## src/rtl/branch_cond_unit.sv

```systemverilog
// Pipelined branch-condition evaluator with hardware loop counters and saved compare flags.
// One output register; a result is accepted whenever the output slot is empty or being drained.
module branch_cond_unit #(
    parameter int WIDTH     = 16,
    parameter int NUM_CTRS  = 2,
    parameter int CTR_SEL_W = 1
) (
    input  logic                 clk,
    input  logic                 rst_n,
    input  logic                 in_valid,
    output logic                 in_ready,
    input  logic [WIDTH-1:0]     rddata,
    input  logic [WIDTH-1:0]     rsdata,
    input  logic [WIDTH-1:0]     n_imm,
    input  logic [3:0]           cond,
    input  logic                 sgn,
    input  logic [CTR_SEL_W-1:0] ctr_sel,
    output logic                 out_valid,
    input  logic                 out_ready,
    output logic                 jump,
    output logic [2:0]           flags
);

    typedef enum logic [3:0] {
        C_GT     = 4'b0000, C_LT    = 4'b0001, C_EQ   = 4'b0010, C_NE   = 4'b0011,
        C_ZERO   = 4'b0100, C_NEG   = 4'b0101, C_GE   = 4'b0110, C_LE   = 4'b0111,
        C_GT_I   = 4'b1000, C_LT_I  = 4'b1001, C_EQ_I = 4'b1010, C_NE_I = 4'b1011,
        C_LLOAD  = 4'b1100, C_LDEC  = 4'b1101, C_SETF = 4'b1110, C_FBR  = 4'b1111
    } cond_e;

    logic             out_valid_q, out_valid_d;
    logic             jump_q, jump_d;
    logic [2:0]       flags_q, flags_d;
    logic [WIDTH-1:0] ctr_q [NUM_CTRS];
    logic [WIDTH-1:0] ctr_d [NUM_CTRS];

    logic             accept;
    logic [WIDTH-1:0] op_b, a_x, b_x, rs_x;
    logic             gt, lt, eq;
    logic             gt_rs, lt_rs, eq_rs;
    logic             ctr_hit;
    logic [WIDTH-1:0] ctr_cur;

    assign in_ready  = !out_valid_q || out_ready;
    assign accept    = in_valid && in_ready;
    assign out_valid = out_valid_q;
    assign jump      = jump_q;
    assign flags     = flags_q;

    // Signed compare = unsigned compare with the sign bits inverted.
    assign op_b  = cond[3] ? n_imm : rsdata;
    assign a_x   = {rddata[WIDTH-1] ^ sgn, rddata[WIDTH-2:0]};
    assign b_x   = {op_b[WIDTH-1] ^ sgn, op_b[WIDTH-2:0]};
    assign rs_x  = {rsdata[WIDTH-1] ^ sgn, rsdata[WIDTH-2:0]};
    assign gt    = a_x > b_x;
    assign lt    = a_x < b_x;
    assign eq    = rddata == op_b;
    assign gt_rs = a_x > rs_x;
    assign lt_rs = a_x < rs_x;
    assign eq_rs = rddata == rsdata;

    // Selected counter lookup; out-of-range selects simply never hit.
    always_comb begin
        ctr_hit = 1'b0;
        ctr_cur = '0;
        for (int i = 0; i < NUM_CTRS; i++) begin
            if (CTR_SEL_W'(i) == ctr_sel) begin
                ctr_hit = 1'b1;
                ctr_cur = ctr_q[i];
            end
        end
    end

    // NOTE: every always_comb output gets a default first so no latch is inferred.
    always_comb begin
        jump_d      = jump_q;
        flags_d     = flags_q;
        ctr_d       = ctr_q;
        out_valid_d = out_valid_q;
        if (accept) begin
            out_valid_d = 1'b1;
            jump_d      = 1'b0;
            unique case (cond_e'(cond))
                C_GT, C_GT_I: jump_d = gt;
                C_LT, C_LT_I: jump_d = lt;
                C_EQ, C_EQ_I: jump_d = eq;
                C_NE, C_NE_I: jump_d = !eq;
                C_ZERO:       jump_d = rddata == '0;
                C_NEG:        jump_d = rddata[WIDTH-1];
                C_GE:         jump_d = !lt;
                C_LE:         jump_d = !gt;
                C_LLOAD: begin
                    for (int i = 0; i < NUM_CTRS; i++)
                        if (CTR_SEL_W'(i) == ctr_sel) ctr_d[i] = rddata;
                end
                C_LDEC: begin
                    if (ctr_hit && ctr_cur != '0) begin
                        jump_d = ctr_cur != WIDTH'(1);
                        for (int i = 0; i < NUM_CTRS; i++)
                            if (CTR_SEL_W'(i) == ctr_sel) ctr_d[i] = ctr_cur - WIDTH'(1);
                    end
                end
                C_SETF:       flags_d = {gt_rs, lt_rs, eq_rs};
                C_FBR:        jump_d = |(flags_q & n_imm[2:0]);
                default:      jump_d = 1'b0;
            endcase
        end else if (out_ready) begin
            out_valid_d = 1'b0;
        end
    end

    // NOTE: state registers use non-blocking assignments; the counter bank is
    // architecturally visible, so it is reset along with the control state.
    always_ff @(posedge clk) begin
        if (!rst_n) begin
            out_valid_q <= 1'b0;
            jump_q      <= 1'b0;
            flags_q     <= 3'b000;
            for (int i = 0; i < NUM_CTRS; i++) ctr_q[i] <= '0;
        end else begin
            out_valid_q <= out_valid_d;
            jump_q      <= jump_d;
            flags_q     <= flags_d;
            ctr_q       <= ctr_d;
        end
    end

endmodule

```

## config.mk

```make
export PLATFORM = ihp-sg13g2
export DESIGN_NAME = branch_cond_unit
export DESIGN_NICKNAME = d
export VERILOG_FILES = /design/src/rtl/branch_cond_unit.sv
export SDC_FILE = /design/constraint.sdc
export NUM_CORES = 1
export LEC_CHECK = 0
export ABC_AREA = 1
export BUFFER_PORTS_ARGS = -buffer_cell sg13g2_buf_1
export CORE_ASPECT_RATIO = 1.5
export CORE_UTILIZATION = 45
export DETAILED_ROUTE_END_ITERATION = 7
export PLACE_DENSITY = 0.77
export SLEW_MARGIN = 20
export SYNTH_ARGS = -nofsm -noshare
export SYNTH_HDL_FRONTEND = slang
export SYNTH_SLANG_ARGS = --single-unit
```

## constraint.sdc

```tcl
create_clock -name clk -period 2.2 [get_ports clk]
set_input_delay 0.44 -clock clk [delete_from_list [all_inputs] [get_ports clk]]
set_output_delay 0.44 -clock clk [all_outputs]
set_load 0.005 [all_outputs]
```

==> impl_results.md, run 1 <==
- Post-synthesis simple-gate area fraction: 0.348
- Routed Antenna Nets: 0
- Synth-to-Final Area Change: 15.1%
- Placed Cells: 634
- CP peak stage delay: 0.22 ns
- DRT Wirelength: 14000 um
- Syn Inst Count: 520
- Port Buffers: 63
- CP Cell Sequence: buf_1, buf_1, nand2b_1, nor2b_1, inv_1, nand3b_1, nor2_2, nand3b_1, nor3_2, nor3_2, buf_2, buf_1, o21ai_1, a21oi_1
- Max_slew headroom: 0.878
- Final instance area: 7000 sq um
- Final cell count without fillers: 646
- Hold path start: ctr_q[22]
- Sink Count: 37
- Classification of the worst setup path: in2reg
- Setup repair after global routing missed its margin: false
- Fin Setup TNS: 0 ns
- Leading area contributor after synthesis: dfrbpq_1
- Top cells by area, synth: dfrbpq_1, nand2_1, o21ai_1
- Clk_skew: 0.00372 ns
- Period utilization: 0.897
- Detail Placement HPWL: 12000 um
- Achievable Freq: 0.507 GHz
- Antenna Diode Count: 0
- Antenna violations before repair: 0
- P_leak: 411 nW
- Global-route usage over all layers: 0.0850
- Final number of hold-violating endpoints: 0
- Initial Util: 0.460
- Post-Syn Area: 6080 sq um
- Die height: 177 um
- Compound-Gate Fraction of Synth Area: 0.210
- Share of cells above drive strength 1: 0.0495
- Post-synthesis mux area share: 0.00597
- R2r worst-path depth: 12
- Hold_buf cts: 0
- Total number of H-tree levels: 3
- Synth Warn #: 1
- Number of vias per cell: 5.81
- Clock transition at the registers of the reported paths: 0.03 ns
- Number of cells on the worst hold path: 2
- CP max FO: 8
- Place WS: 0.0940 ns
- CP max stage cell: buf_1
- Nets: 703
- Die Width: 130 um
- # resized after CTS: 0
- Largest net degree at the start of global routing: 9
- Residual DRC: 0
- Clk buf depth: 2
- CTS tree: built
- Final setup viols: 0
- Hold Path End: ctr_q[22]
- GPL Wtd Cong: 0.562
- Worst reg2reg endpoint: ctr_q[4]
- Startpoint Class: input pin
- Num tapcells: 0
- Seq/Total Area, Yosys: 0.298
- VDD IR max: 4.01 mV
- Die ar.: 23000 sq um
- Vias in the first global route: 3564
- DP Area: 6770 sq um
- Pins Over Slew Limit: 0
- Grt ovf: 0
- Setup bufs post-CTS: 0
- Synth Area per Inst: 11.7 sq um
- Max Cap Viol: 0
- TritonCTS buffer count: 9
- Critical Path RT: 2.25 ns
- Largest family of logic cells by synthesized area: simple AND/OR/NAND/NOR gates
- Max-fanout violation count: 0
- Via Count: 3754
- CP arrival: 2.02 ns
- Final worst slack: 0.228 ns
- Clk root buf: buf_8
- First-iteration detailed-routing DRC count: 299
- Synth cell types: 33
- R2R setup slack: 0.63 ns
- Num rows: 37
- Most frequent cells in the layout: nand2_1, buf_1, nor2_1, o21ai_1, a21oi_1
- R2R Path Start: ctr_q[6]
- Routed len/inst: 21.6 um
- Commonest non-fill, non-tap cell in the layout: nand2_1
- First-pass GRT wire length: 22000 um
- Worst slew pin tran: 0.306 ns
- Outcome: complete, no violations
- Worst-skew pair later-pin latency: 0.17 ns
- Hold Path Class: reg2reg
- Pwr dens: 245 nW/um^2
- Post-synthesis xor/xnor area fraction: 0.0239
- Detailed Routing Iterations Pass 1: 5
- Core Area: 13200 sq um
- Tmin final: 1.97 ns
- Worst Setup End Kind: flip-flop
- Area share of the largest cell type after synthesis: 0.298
- Cell mode on critical path: buf_1
- Post-synthesis register bit count: 37
- I/O Pins: 64
stage by stage:
stage               total power [mW]  hold WS, ns  utilization
floorplan                       1.14        0.267            -
global route                    1.78        0.315        0.529
CTS                             1.72        0.298        0.529
global placement                1.22        0.287        0.512
finish                          1.71        0.291        0.529
detailed placement              1.23        0.289        0.512
cell type report:
type                            count  area [sq um]
Tie cell                           37           269
Fill cell                         817          6230
Clock buffer                        9           212
Timing Repair Buffer               99           787
Sequential cell                    37          1810
Multi-Input combinational cell    407          3570
Clock inverter                      3          16.3
Inverter                           54           327
critical path, delay by kind of cell:
kind | cells | cell delay [ns]
AND/OR/NAND/NOR | 7 | 0.75
AO/OA/AOI/OAI | 2 | 0.15
buffers and inverters | 5 | 0.69
Yosys cell counts:
library cell and n:
xor2_1 2, nand2_2 2, buf_16 1, nor4_1 4
inv_8 1, xnor2_1 8, a21o_1 2, nand3_1 26
mux2_1 2, nor2b_1 10, and3_1 2, a22oi_1 2
a21oi_1 64, nand2b_1 24, nor2_1 66, nor2_2 1
nand2_1 100, inv_2 2, buf_8 8, nand3b_1 6
buf_1 6, inv_1 48, o21ai_1 65, nor3_1 6
dfrbpq_1 37, tiehi 1, a21oi_2 4, buf_4 5
nor3_2 4, and2_1 3, buf_2 1, inv_4 3
nand4_1 4
routing by layer:
metal   GRT usage  vias up  wire [um]
Metal1          -     1947          -
Metal4     0.0162        2       1230
Metal3      0.101      175       4980
Metal5          0        -          2
Metal2      0.247     1630       7750
registers in the layout, summed over array words and instances (netlist names):
name       count
ctr_q         32
flags          3
jump           1
out_valid      1
power breakdown:
part / internal [mW] / switching (mW)
combinational: 0.107 / 0.182
sequential: 0.930 / 0.00528
clock: 0.304 / 0.183
cells by family after synthesis:
kind of cell	Yosys count
simple gates	258
buf+inv	75
compound gates	137
flops	37
other cells	1
xor+xnor	10
mux	2
worst max path at each step:
stage / startpoint / slack [ns] / endpoint / cells past startpoint
2_1_floorplan: ctr_sel / 0.52 / ctr_q[6] / 13
3_3_place_gp: ctr_sel / 0.17 / ctr_q[7] / 14
3_5_place_dp: ctr_sel / 0.09 / ctr_q[4] / 14
4_1_cts: ctr_sel / 0.28 / ctr_q[4] / 14
5_1_grt: cond[3] / 0.08 / jump / 14
6_report: ctr_sel / 0.23 / ctr_q[4] / 14
(Power assumes the default switching activity.)
==> inputs of run 2 (changes only) <==
CELL_PAD_IN_SITES_DETAIL_PLACEMENT = 1   (was not set)
CELL_PAD_IN_SITES_GLOBAL_PLACEMENT = 1   (was not set)
CORE_UTILIZATION = 43   (was 45)
PLACE_DENSITY = 0.93   (was 0.77)
==> impl_results.md, run 2 (synthesized netlist as in run 1, its figures left out) <==
- Worst Path Buf+Inv: 5 (unchanged)
- Place WS: 0.0307 ns (was 0.0940 ns)
- Worst Setup End Kind: flip-flop (unchanged)
- CP arrival: 2.02 ns (about the same)
- First-iteration detailed-routing DRC count: 305 (was 299)
- Initial Util: 0.439 (was 0.460)
- CP max stage cell: o21ai_1 (was buf_1)
- VDD IR max: 1.96 mV (was 4.01 mV)
- Max_slew headroom: 0.883 (was 0.878)
- Comb pwr share: 0.173 (was 0.169)
- Worst reg2reg endpoint: ctr_q[28] (was ctr_q[4])
- Clk_skew: 0.00470 ns (was 0.00372 ns)
- Num rows: 38 (was 37)
- Final setup viols: 0 (unchanged)
- I/O Pins: 64 (unchanged)
- Clk network pwr share: 0.286 (was 0.285)
- Final worst slack: 0.219 ns (was 0.228 ns)
- Hold path start: ctr_q[22] (unchanged)
- Commonest non-fill, non-tap cell in the layout: nand2_1 (unchanged)
- Antenna violations before repair: 0 (unchanged)
- Sequential power share: 0.541 (was 0.546)
- P_leak: 374 nW (was 411 nW)
- Routed len/inst: 26.3 um (was 21.6 um)
- WL Metal4: 1650 um (was 1230 um)
- TritonCTS buffer count: 9 (unchanged)
- R2r worst-path depth: 12 (unchanged)
- # resized after CTS: 0 (unchanged)
- Num tapcells: 0 (unchanged)
- Core Area: 13900 sq um (was 13200 sq um)
- Die height: 181 um (was 177 um)
- Achievable Freq: 0.505 GHz (was 0.507 GHz)
- Residual DRC: 0 (unchanged)
- Worst-skew pair later-pin latency: 0.18 ns (was 0.17 ns)
- Pint: 1.34 mW (about the same)
- Global-route usage over all layers: 0.0997 (was 0.0850)
- Detailed Routing Iterations Pass 1: 4 (was 5)
- Grt ovf: 0 (unchanged)
- Fin Setup TNS: 0 ns (unchanged)
- First-pass GRT wire length: 26300 um (was 22000 um)
- Pins Over Slew Limit: 0 (unchanged)
- DRT Wirelength: 17000 um (was 14000 um)
- Clk buf depth: 2 (unchanged)
- Final number of hold-violating endpoints: 0 (unchanged)
- Detail Placement HPWL: 14100 um (was 12000 um)
- Hold Path Class: reg2reg (unchanged)
- Hold Path End: ctr_q[22] (unchanged)
- Switching power: 0.390 mW (was 0.371 mW)
- Most frequent cells in the layout: nand2_1, buf_1, nor2_1, o21ai_1, a21oi_1 (unchanged)
- Port Buffers: 63 (unchanged)
- Vias in the first global route: 3820 (was 3564)
- Routed wl Metal3: 5610 um (was 4980 um)
- Clock transition at the registers of the reported paths: 0.03 ns (about the same)
- Number of cells on the worst hold path: 2 (unchanged)
- Critical Path RT: 2.24 ns (was 2.25 ns)
- Cell family with most CP delay: simple AND/OR/NAND/NOR gates (unchanged)
- Nets: 702 (was 703)
- Largest net degree at the start of global routing: 9 (unchanged)
- Cell mode on critical path: nor3_2 (was buf_1)
- Reg with most FFs: ctr_q (unchanged)
- Routed Antenna Nets: 0 (unchanged)
- Number of vias per cell: 6.18 (was 5.81)
- Max Cap Viol: 0 (unchanged)
- Antenna Diode Count: 0 (unchanged)
- Number of flip-flops under the largest register name: 32 (unchanged)
- Final Power: 1.73 mW (was 1.71 mW)
- Max-fanout violation count: 0 (unchanged)
- CP Cell Sequence: buf_2, inv_8, buf_1, o21ai_1, nand2_1, nor3_2, nand3b_1, nor3_2, nor3_2, buf_2, buf_1, o21ai_1, a21oi_1 (was buf_1, buf_1, nand2b_1, nor2b_1, inv_1, nand3b_1, nor2_2, nand3b_1, nor3_2, nor3_2, buf_2, buf_1, o21ai_1, a21oi_1)
- GPL Wtd Cong: 0.531 (was 0.562)
- Outcome: complete, no violations (unchanged)
- Period utilization: 0.901 (was 0.897)
- Total number of H-tree levels: 3 (unchanged)
- R2R Path Start: ctr_q[6] (unchanged)
- Max layer used: Metal4 (was Metal5)
- Share of cells above drive strength 1: 0.0481 (was 0.0495)
- Sw frac: 0.226 (was 0.217)
- Synth-to-Final Area Change: 14.0% (was 15.1%)
- CP max FO: 8 (unchanged)
- Via Count: 3988 (was 3754)
- Classification of the worst setup path: in2reg (unchanged)
- Tmin final: 1.98 ns (was 1.97 ns)
- Die ar.: 23900 sq um (was 23000 sq um)
- Clk root buf: buf_8 (unchanged)
- WL Metal2: 9700 um (was 7750 um)
- Pwr dens: 249 nW/um^2 (was 245 nW/um^2)
- Hold_buf cts: 0 (unchanged)
- Die Width: 132 um (was 130 um)
- R2R setup slack: 0.51 ns (was 0.63 ns)
- Worst slew pin tran: 0.294 ns (was 0.306 ns)
- CTS tree: built (unchanged)
- CP peak stage delay: 0.19 ns (was 0.22 ns)
- Sink Count: 37 (unchanged)
- Setup bufs post-CTS: 0 (unchanged)
- Min Hold Slack: 0.297 ns (was 0.291 ns)
- Startpoint Class: input pin (unchanged)
- Setup repair after global routing missed its margin: false (unchanged)
==> run 2: cell types whose count changed in the layout (fill, tap and decap cells not counted), sizes merged <==
cell  before  now
buf      108  107
==> run 2: worst max-delay path by stage <==
stage / from / to / slack (ns) / cells after the start
floorplan: ctr_sel / ctr_q[6] / 0.52 / 13
global placement: ctr_sel / ctr_q[17] / 0.17 / 12
detailed placement: ctr_sel / ctr_q[28] / 0.03 / 12
CTS: ctr_sel / ctr_q[28] / 0.14 / 13
global route: cond[3] / jump / 0.06 / 16
finish: ctr_sel / ctr_q[28] / 0.22 / 13
==> run 2: layout make-up <==
class,instances,area [sq um]
clock buffers,9,212
clock inverters,3,16.3
fillers,1139,6930
inverters,54,327
multi-input cells,407,3570
flip-flops and latches,37,1810
tie cells,37,269
repair buffers,98,720
==> run 2: worst register-to-register path, stage by stage (launching register included) <==
cell and delay (ns):
dfrbpq_1 0.17, inv_1 0.06, nand2_1 0.06, o21ai_1 0.09
nand4_1 0.24, nor2_2 0.12, nand3b_1 0.15, nor3_2 0.14
nor3_2 0.13, buf_2 0.14, buf_1 0.09, o21ai_1 0.10
a21oi_1 0.06
==> run 2: through the flow <==
step | cell area (sq um) | utilization | cells
2_1_floorplan | 6340 | - | 556
3_3_place_gp | 6700 | 0.484 | 633
3_5_place_dp | 6700 | 0.484 | 633
4_1_cts | 6930 | 0.500 | 645
5_1_grt | 6930 | 0.500 | 645
6_report | 6930 | 0.500 | 645
==> run 2: routing by layer <==
metal,up-vias,track usage
Metal1,1950,-
Metal2,1821,0.299
Metal3,217,0.112
Metal4,0,0.0126
Metal5,-,0
==> run 2: power by group through the flow <==
stage | logic (mW) | clock network (mW) | registers, mW
after floorplan | 0.201 | 0 | 0.941
after global placement | 0.274 | 0 | 0.943
after detailed placement | 0.290 | 0 | 0.943
after CTS | 0.295 | 0.501 | 0.936
after global routing | 0.333 | 0.531 | 0.936
final | 0.298 | 0.494 | 0.936
==> inputs of run 3 (changes only) <==
PLACE_DENSITY = 0.89   (was 0.93)
==> impl_results.md, run 3 (synthesized netlist as in run 1, its figures left out) <==
- CP max FO: 8 (unchanged)
- Pwr dens: 249 nW/um^2 (about the same)
- Worst slew pin tran: 0.397 ns (was 0.294 ns)
- First-pass GRT wire length: 25700 um (was 26300 um)
- CP arrival: 2.05 ns (was 2.02 ns)
- GRT Metal3 Usage: 0.112 (unchanged)
- TritonCTS buffer count: 9 (unchanged)
- Residual DRC: 0 (unchanged)
- Min Hold Slack: 0.292 ns (was 0.297 ns)
- Die ar.: 23900 sq um (unchanged)
- Nets: 699 (was 702)
- Hold Path Class: reg2reg (unchanged)
- Setup bufs post-CTS: 0 (unchanged)
- Worst Path Buf+Inv: 4 (was 5)
- Detail Placement HPWL: 13800 um (was 14100 um)
- Period utilization: 0.906 (was 0.901)
- Num rows: 38 (unchanged)
- Die Width: 132 um (unchanged)
- CTS tree: built (unchanged)
- Hold_buf cts: 0 (unchanged)
- Fillcell total: 1105 (was 1139)
- Clk buf depth: 2 (unchanged)
- Synth-to-Final Area Change: 14.8% (was 14.0%)
- Metal4 Resource Use GR: 0.0138 (was 0.0126)
- CP Cell Sequence: buf_1, buf_8, mux2_1, nor2_1, nand3_1, nand3b_1, nor3_2, nor3_2, buf_8, buf_2, o21ai_1, a21oi_1 (was buf_2, inv_8, buf_1, o21ai_1, nand2_1, nor3_2, nand3b_1, nor3_2, nor3_2, buf_2, buf_1, o21ai_1, a21oi_1)
- Number of flip-flops under the largest register name: 32 (unchanged)
- Via Count: 3851 (was 3988)
- Final setup viols: 0 (unchanged)
- Metal2 Track Usage GR: 0.290 (was 0.299)
- Final number of hold-violating endpoints: 0 (unchanged)
- Vias in the first global route: 3812 (was 3820)
- GR peak layer: Metal2 (unchanged)
- Tmin final: 1.99 ns (was 1.98 ns)
- Place WS: 0.0409 ns (was 0.0307 ns)
- Number of vias per cell: 6.00 (was 6.18)
- Cell family with most CP delay: simple AND/OR/NAND/NOR gates (unchanged)
- Worst-skew pair later-pin latency: 0.18 ns (about the same)
- Routed len/inst: 25.6 um (was 26.3 um)
- GPL Wtd Cong: 0.533 (was 0.531)
- Multi-input gate area: 3570 sq um (unchanged)
- Sink Count: 37 (unchanged)
- P_leak: 382 nW (was 374 nW)
- Total number of H-tree levels: 3 (unchanged)
- DRT Wirelength: 16400 um (was 17000 um)
- Clk_skew: 0.00407 ns (was 0.00470 ns)
- CP max stage cell: buf_1 (was o21ai_1)
- Pins Over Slew Limit: 0 (unchanged)
- Max_slew headroom: 0.842 (was 0.883)
- Worst Setup End Kind: flip-flop (unchanged)
- Commonest non-fill, non-tap cell in the layout: nand2_1 (unchanged)
- Achievable Freq: 0.502 GHz (was 0.505 GHz)
- Most frequent cells in the layout: nand2_1, buf_1, nor2_1, o21ai_1, a21oi_1 (unchanged)
- Port Buffers: 63 (unchanged)
- Largest net degree at the start of global routing: 9 (unchanged)
- Antenna Diode Count: 0 (unchanged)
- Share of cells above drive strength 1: 0.0592 (was 0.0481)
- Reg with most FFs: ctr_q (unchanged)
- Die height: 181 um (unchanged)
- Initial Util: 0.439 (unchanged)
- CP peak stage delay: 0.19 ns (about the same)
- Max Cap Viol: 0 (unchanged)
- Core Area: 13900 sq um (unchanged)
- Antenna violations before repair: 0 (unchanged)
- VDD IR max: 1.84 mV (was 1.96 mV)
- Grt ovf: 0 (unchanged)
- Num tapcells: 0 (unchanged)
- Max-fanout violation count: 0 (unchanged)
- Detailed Routing Iterations Pass 1: 4 (unchanged)
- Outcome: complete, no violations (unchanged)
- Clock transition at the registers of the reported paths: 0.03 ns (about the same)
- Register area: 1810 sq um (unchanged)
- I/O Pins: 64 (unchanged)
- Routed Antenna Nets: 0 (unchanged)
- Setup repair after global routing missed its margin: false (unchanged)
- Classification of the worst setup path: in2reg (unchanged)
- Fin Setup TNS: 0 ns (unchanged)
- Global-route usage over all layers: 0.0979 (was 0.0997)
- Clk root buf: buf_8 (unchanged)
- # resized after CTS: 0 (unchanged)
- Critical Path RT: 2.26 ns (was 2.24 ns)
- First-iteration detailed-routing DRC count: 298 (was 305)
- Startpoint Class: input pin (unchanged)
- Final worst slack: 0.206 ns (was 0.219 ns)
## run 3: path summary, 6_finish.rpt
check             slack (ns)  startpoint  cells after the start   endpoint
setup / recovery        0.21     ctr_sel                     12  ctr_q[20]
hold / removal          0.29   ctr_q[22]                      2  ctr_q[22]
setup reg to reg        0.61    ctr_q[6]                     12  ctr_q[20]
hold reg to reg         0.29   ctr_q[22]                      2  ctr_q[22]
## run 3: layer usage
layer | vias to the layer above | wire [um] | part of all wire
Metal3 | 154 | 5560 | 0.34
Metal2 | 1755 | 9580 | 0.58
Metal5 | - | 0 | 0
Metal4 | 0 | 1280 | 0.078
Metal1 | 1942 | - | -
## run 3: area by class of cell
class	count	share of cell area
clock buffer	9	0.0304
sequential	37	0.260
clock inverter	3	0.00234
multi-input combinational	407	0.512
inverter	54	0.0468
tie	37	0.0385
timing repair buffer	95	0.110
## run 3: report_power, final
part	internal (mW)	switching (mW)
logic	0.107	0.191
registers	0.930	0.00551
clock network	0.304	0.199
## run 3: worst register-to-register path, stage delays in order, from the launching register on
cell	delay, ns
dfrbpq_1	0.17
inv_1	0.05
nand2_1	0.05
o21ai_1	0.08
nand4_1	0.21
nor2_2	0.11
nand3b_1	0.14
nor3_2	0.14
nor3_2	0.13
buf_8	0.12
buf_2	0.11
o21ai_1	0.11
a21oi_1	0.05
## run 3: per-stage QoR
| step | area [sq um] | cells | total power, mW | utilization |
|---|---|---|---|---|
| floorplan | 6340 | 556 | 1.14 | - |
| global placement | 6750 | 630 | 1.22 | 0.487 |
| detailed placement | 6750 | 630 | 1.24 | 0.487 |
| CTS | 6980 | 642 | 1.74 | 0.504 |
| global route | 6980 | 642 | 1.81 | 0.504 |
| finish | 6980 | 642 | 1.74 | 0.504 |
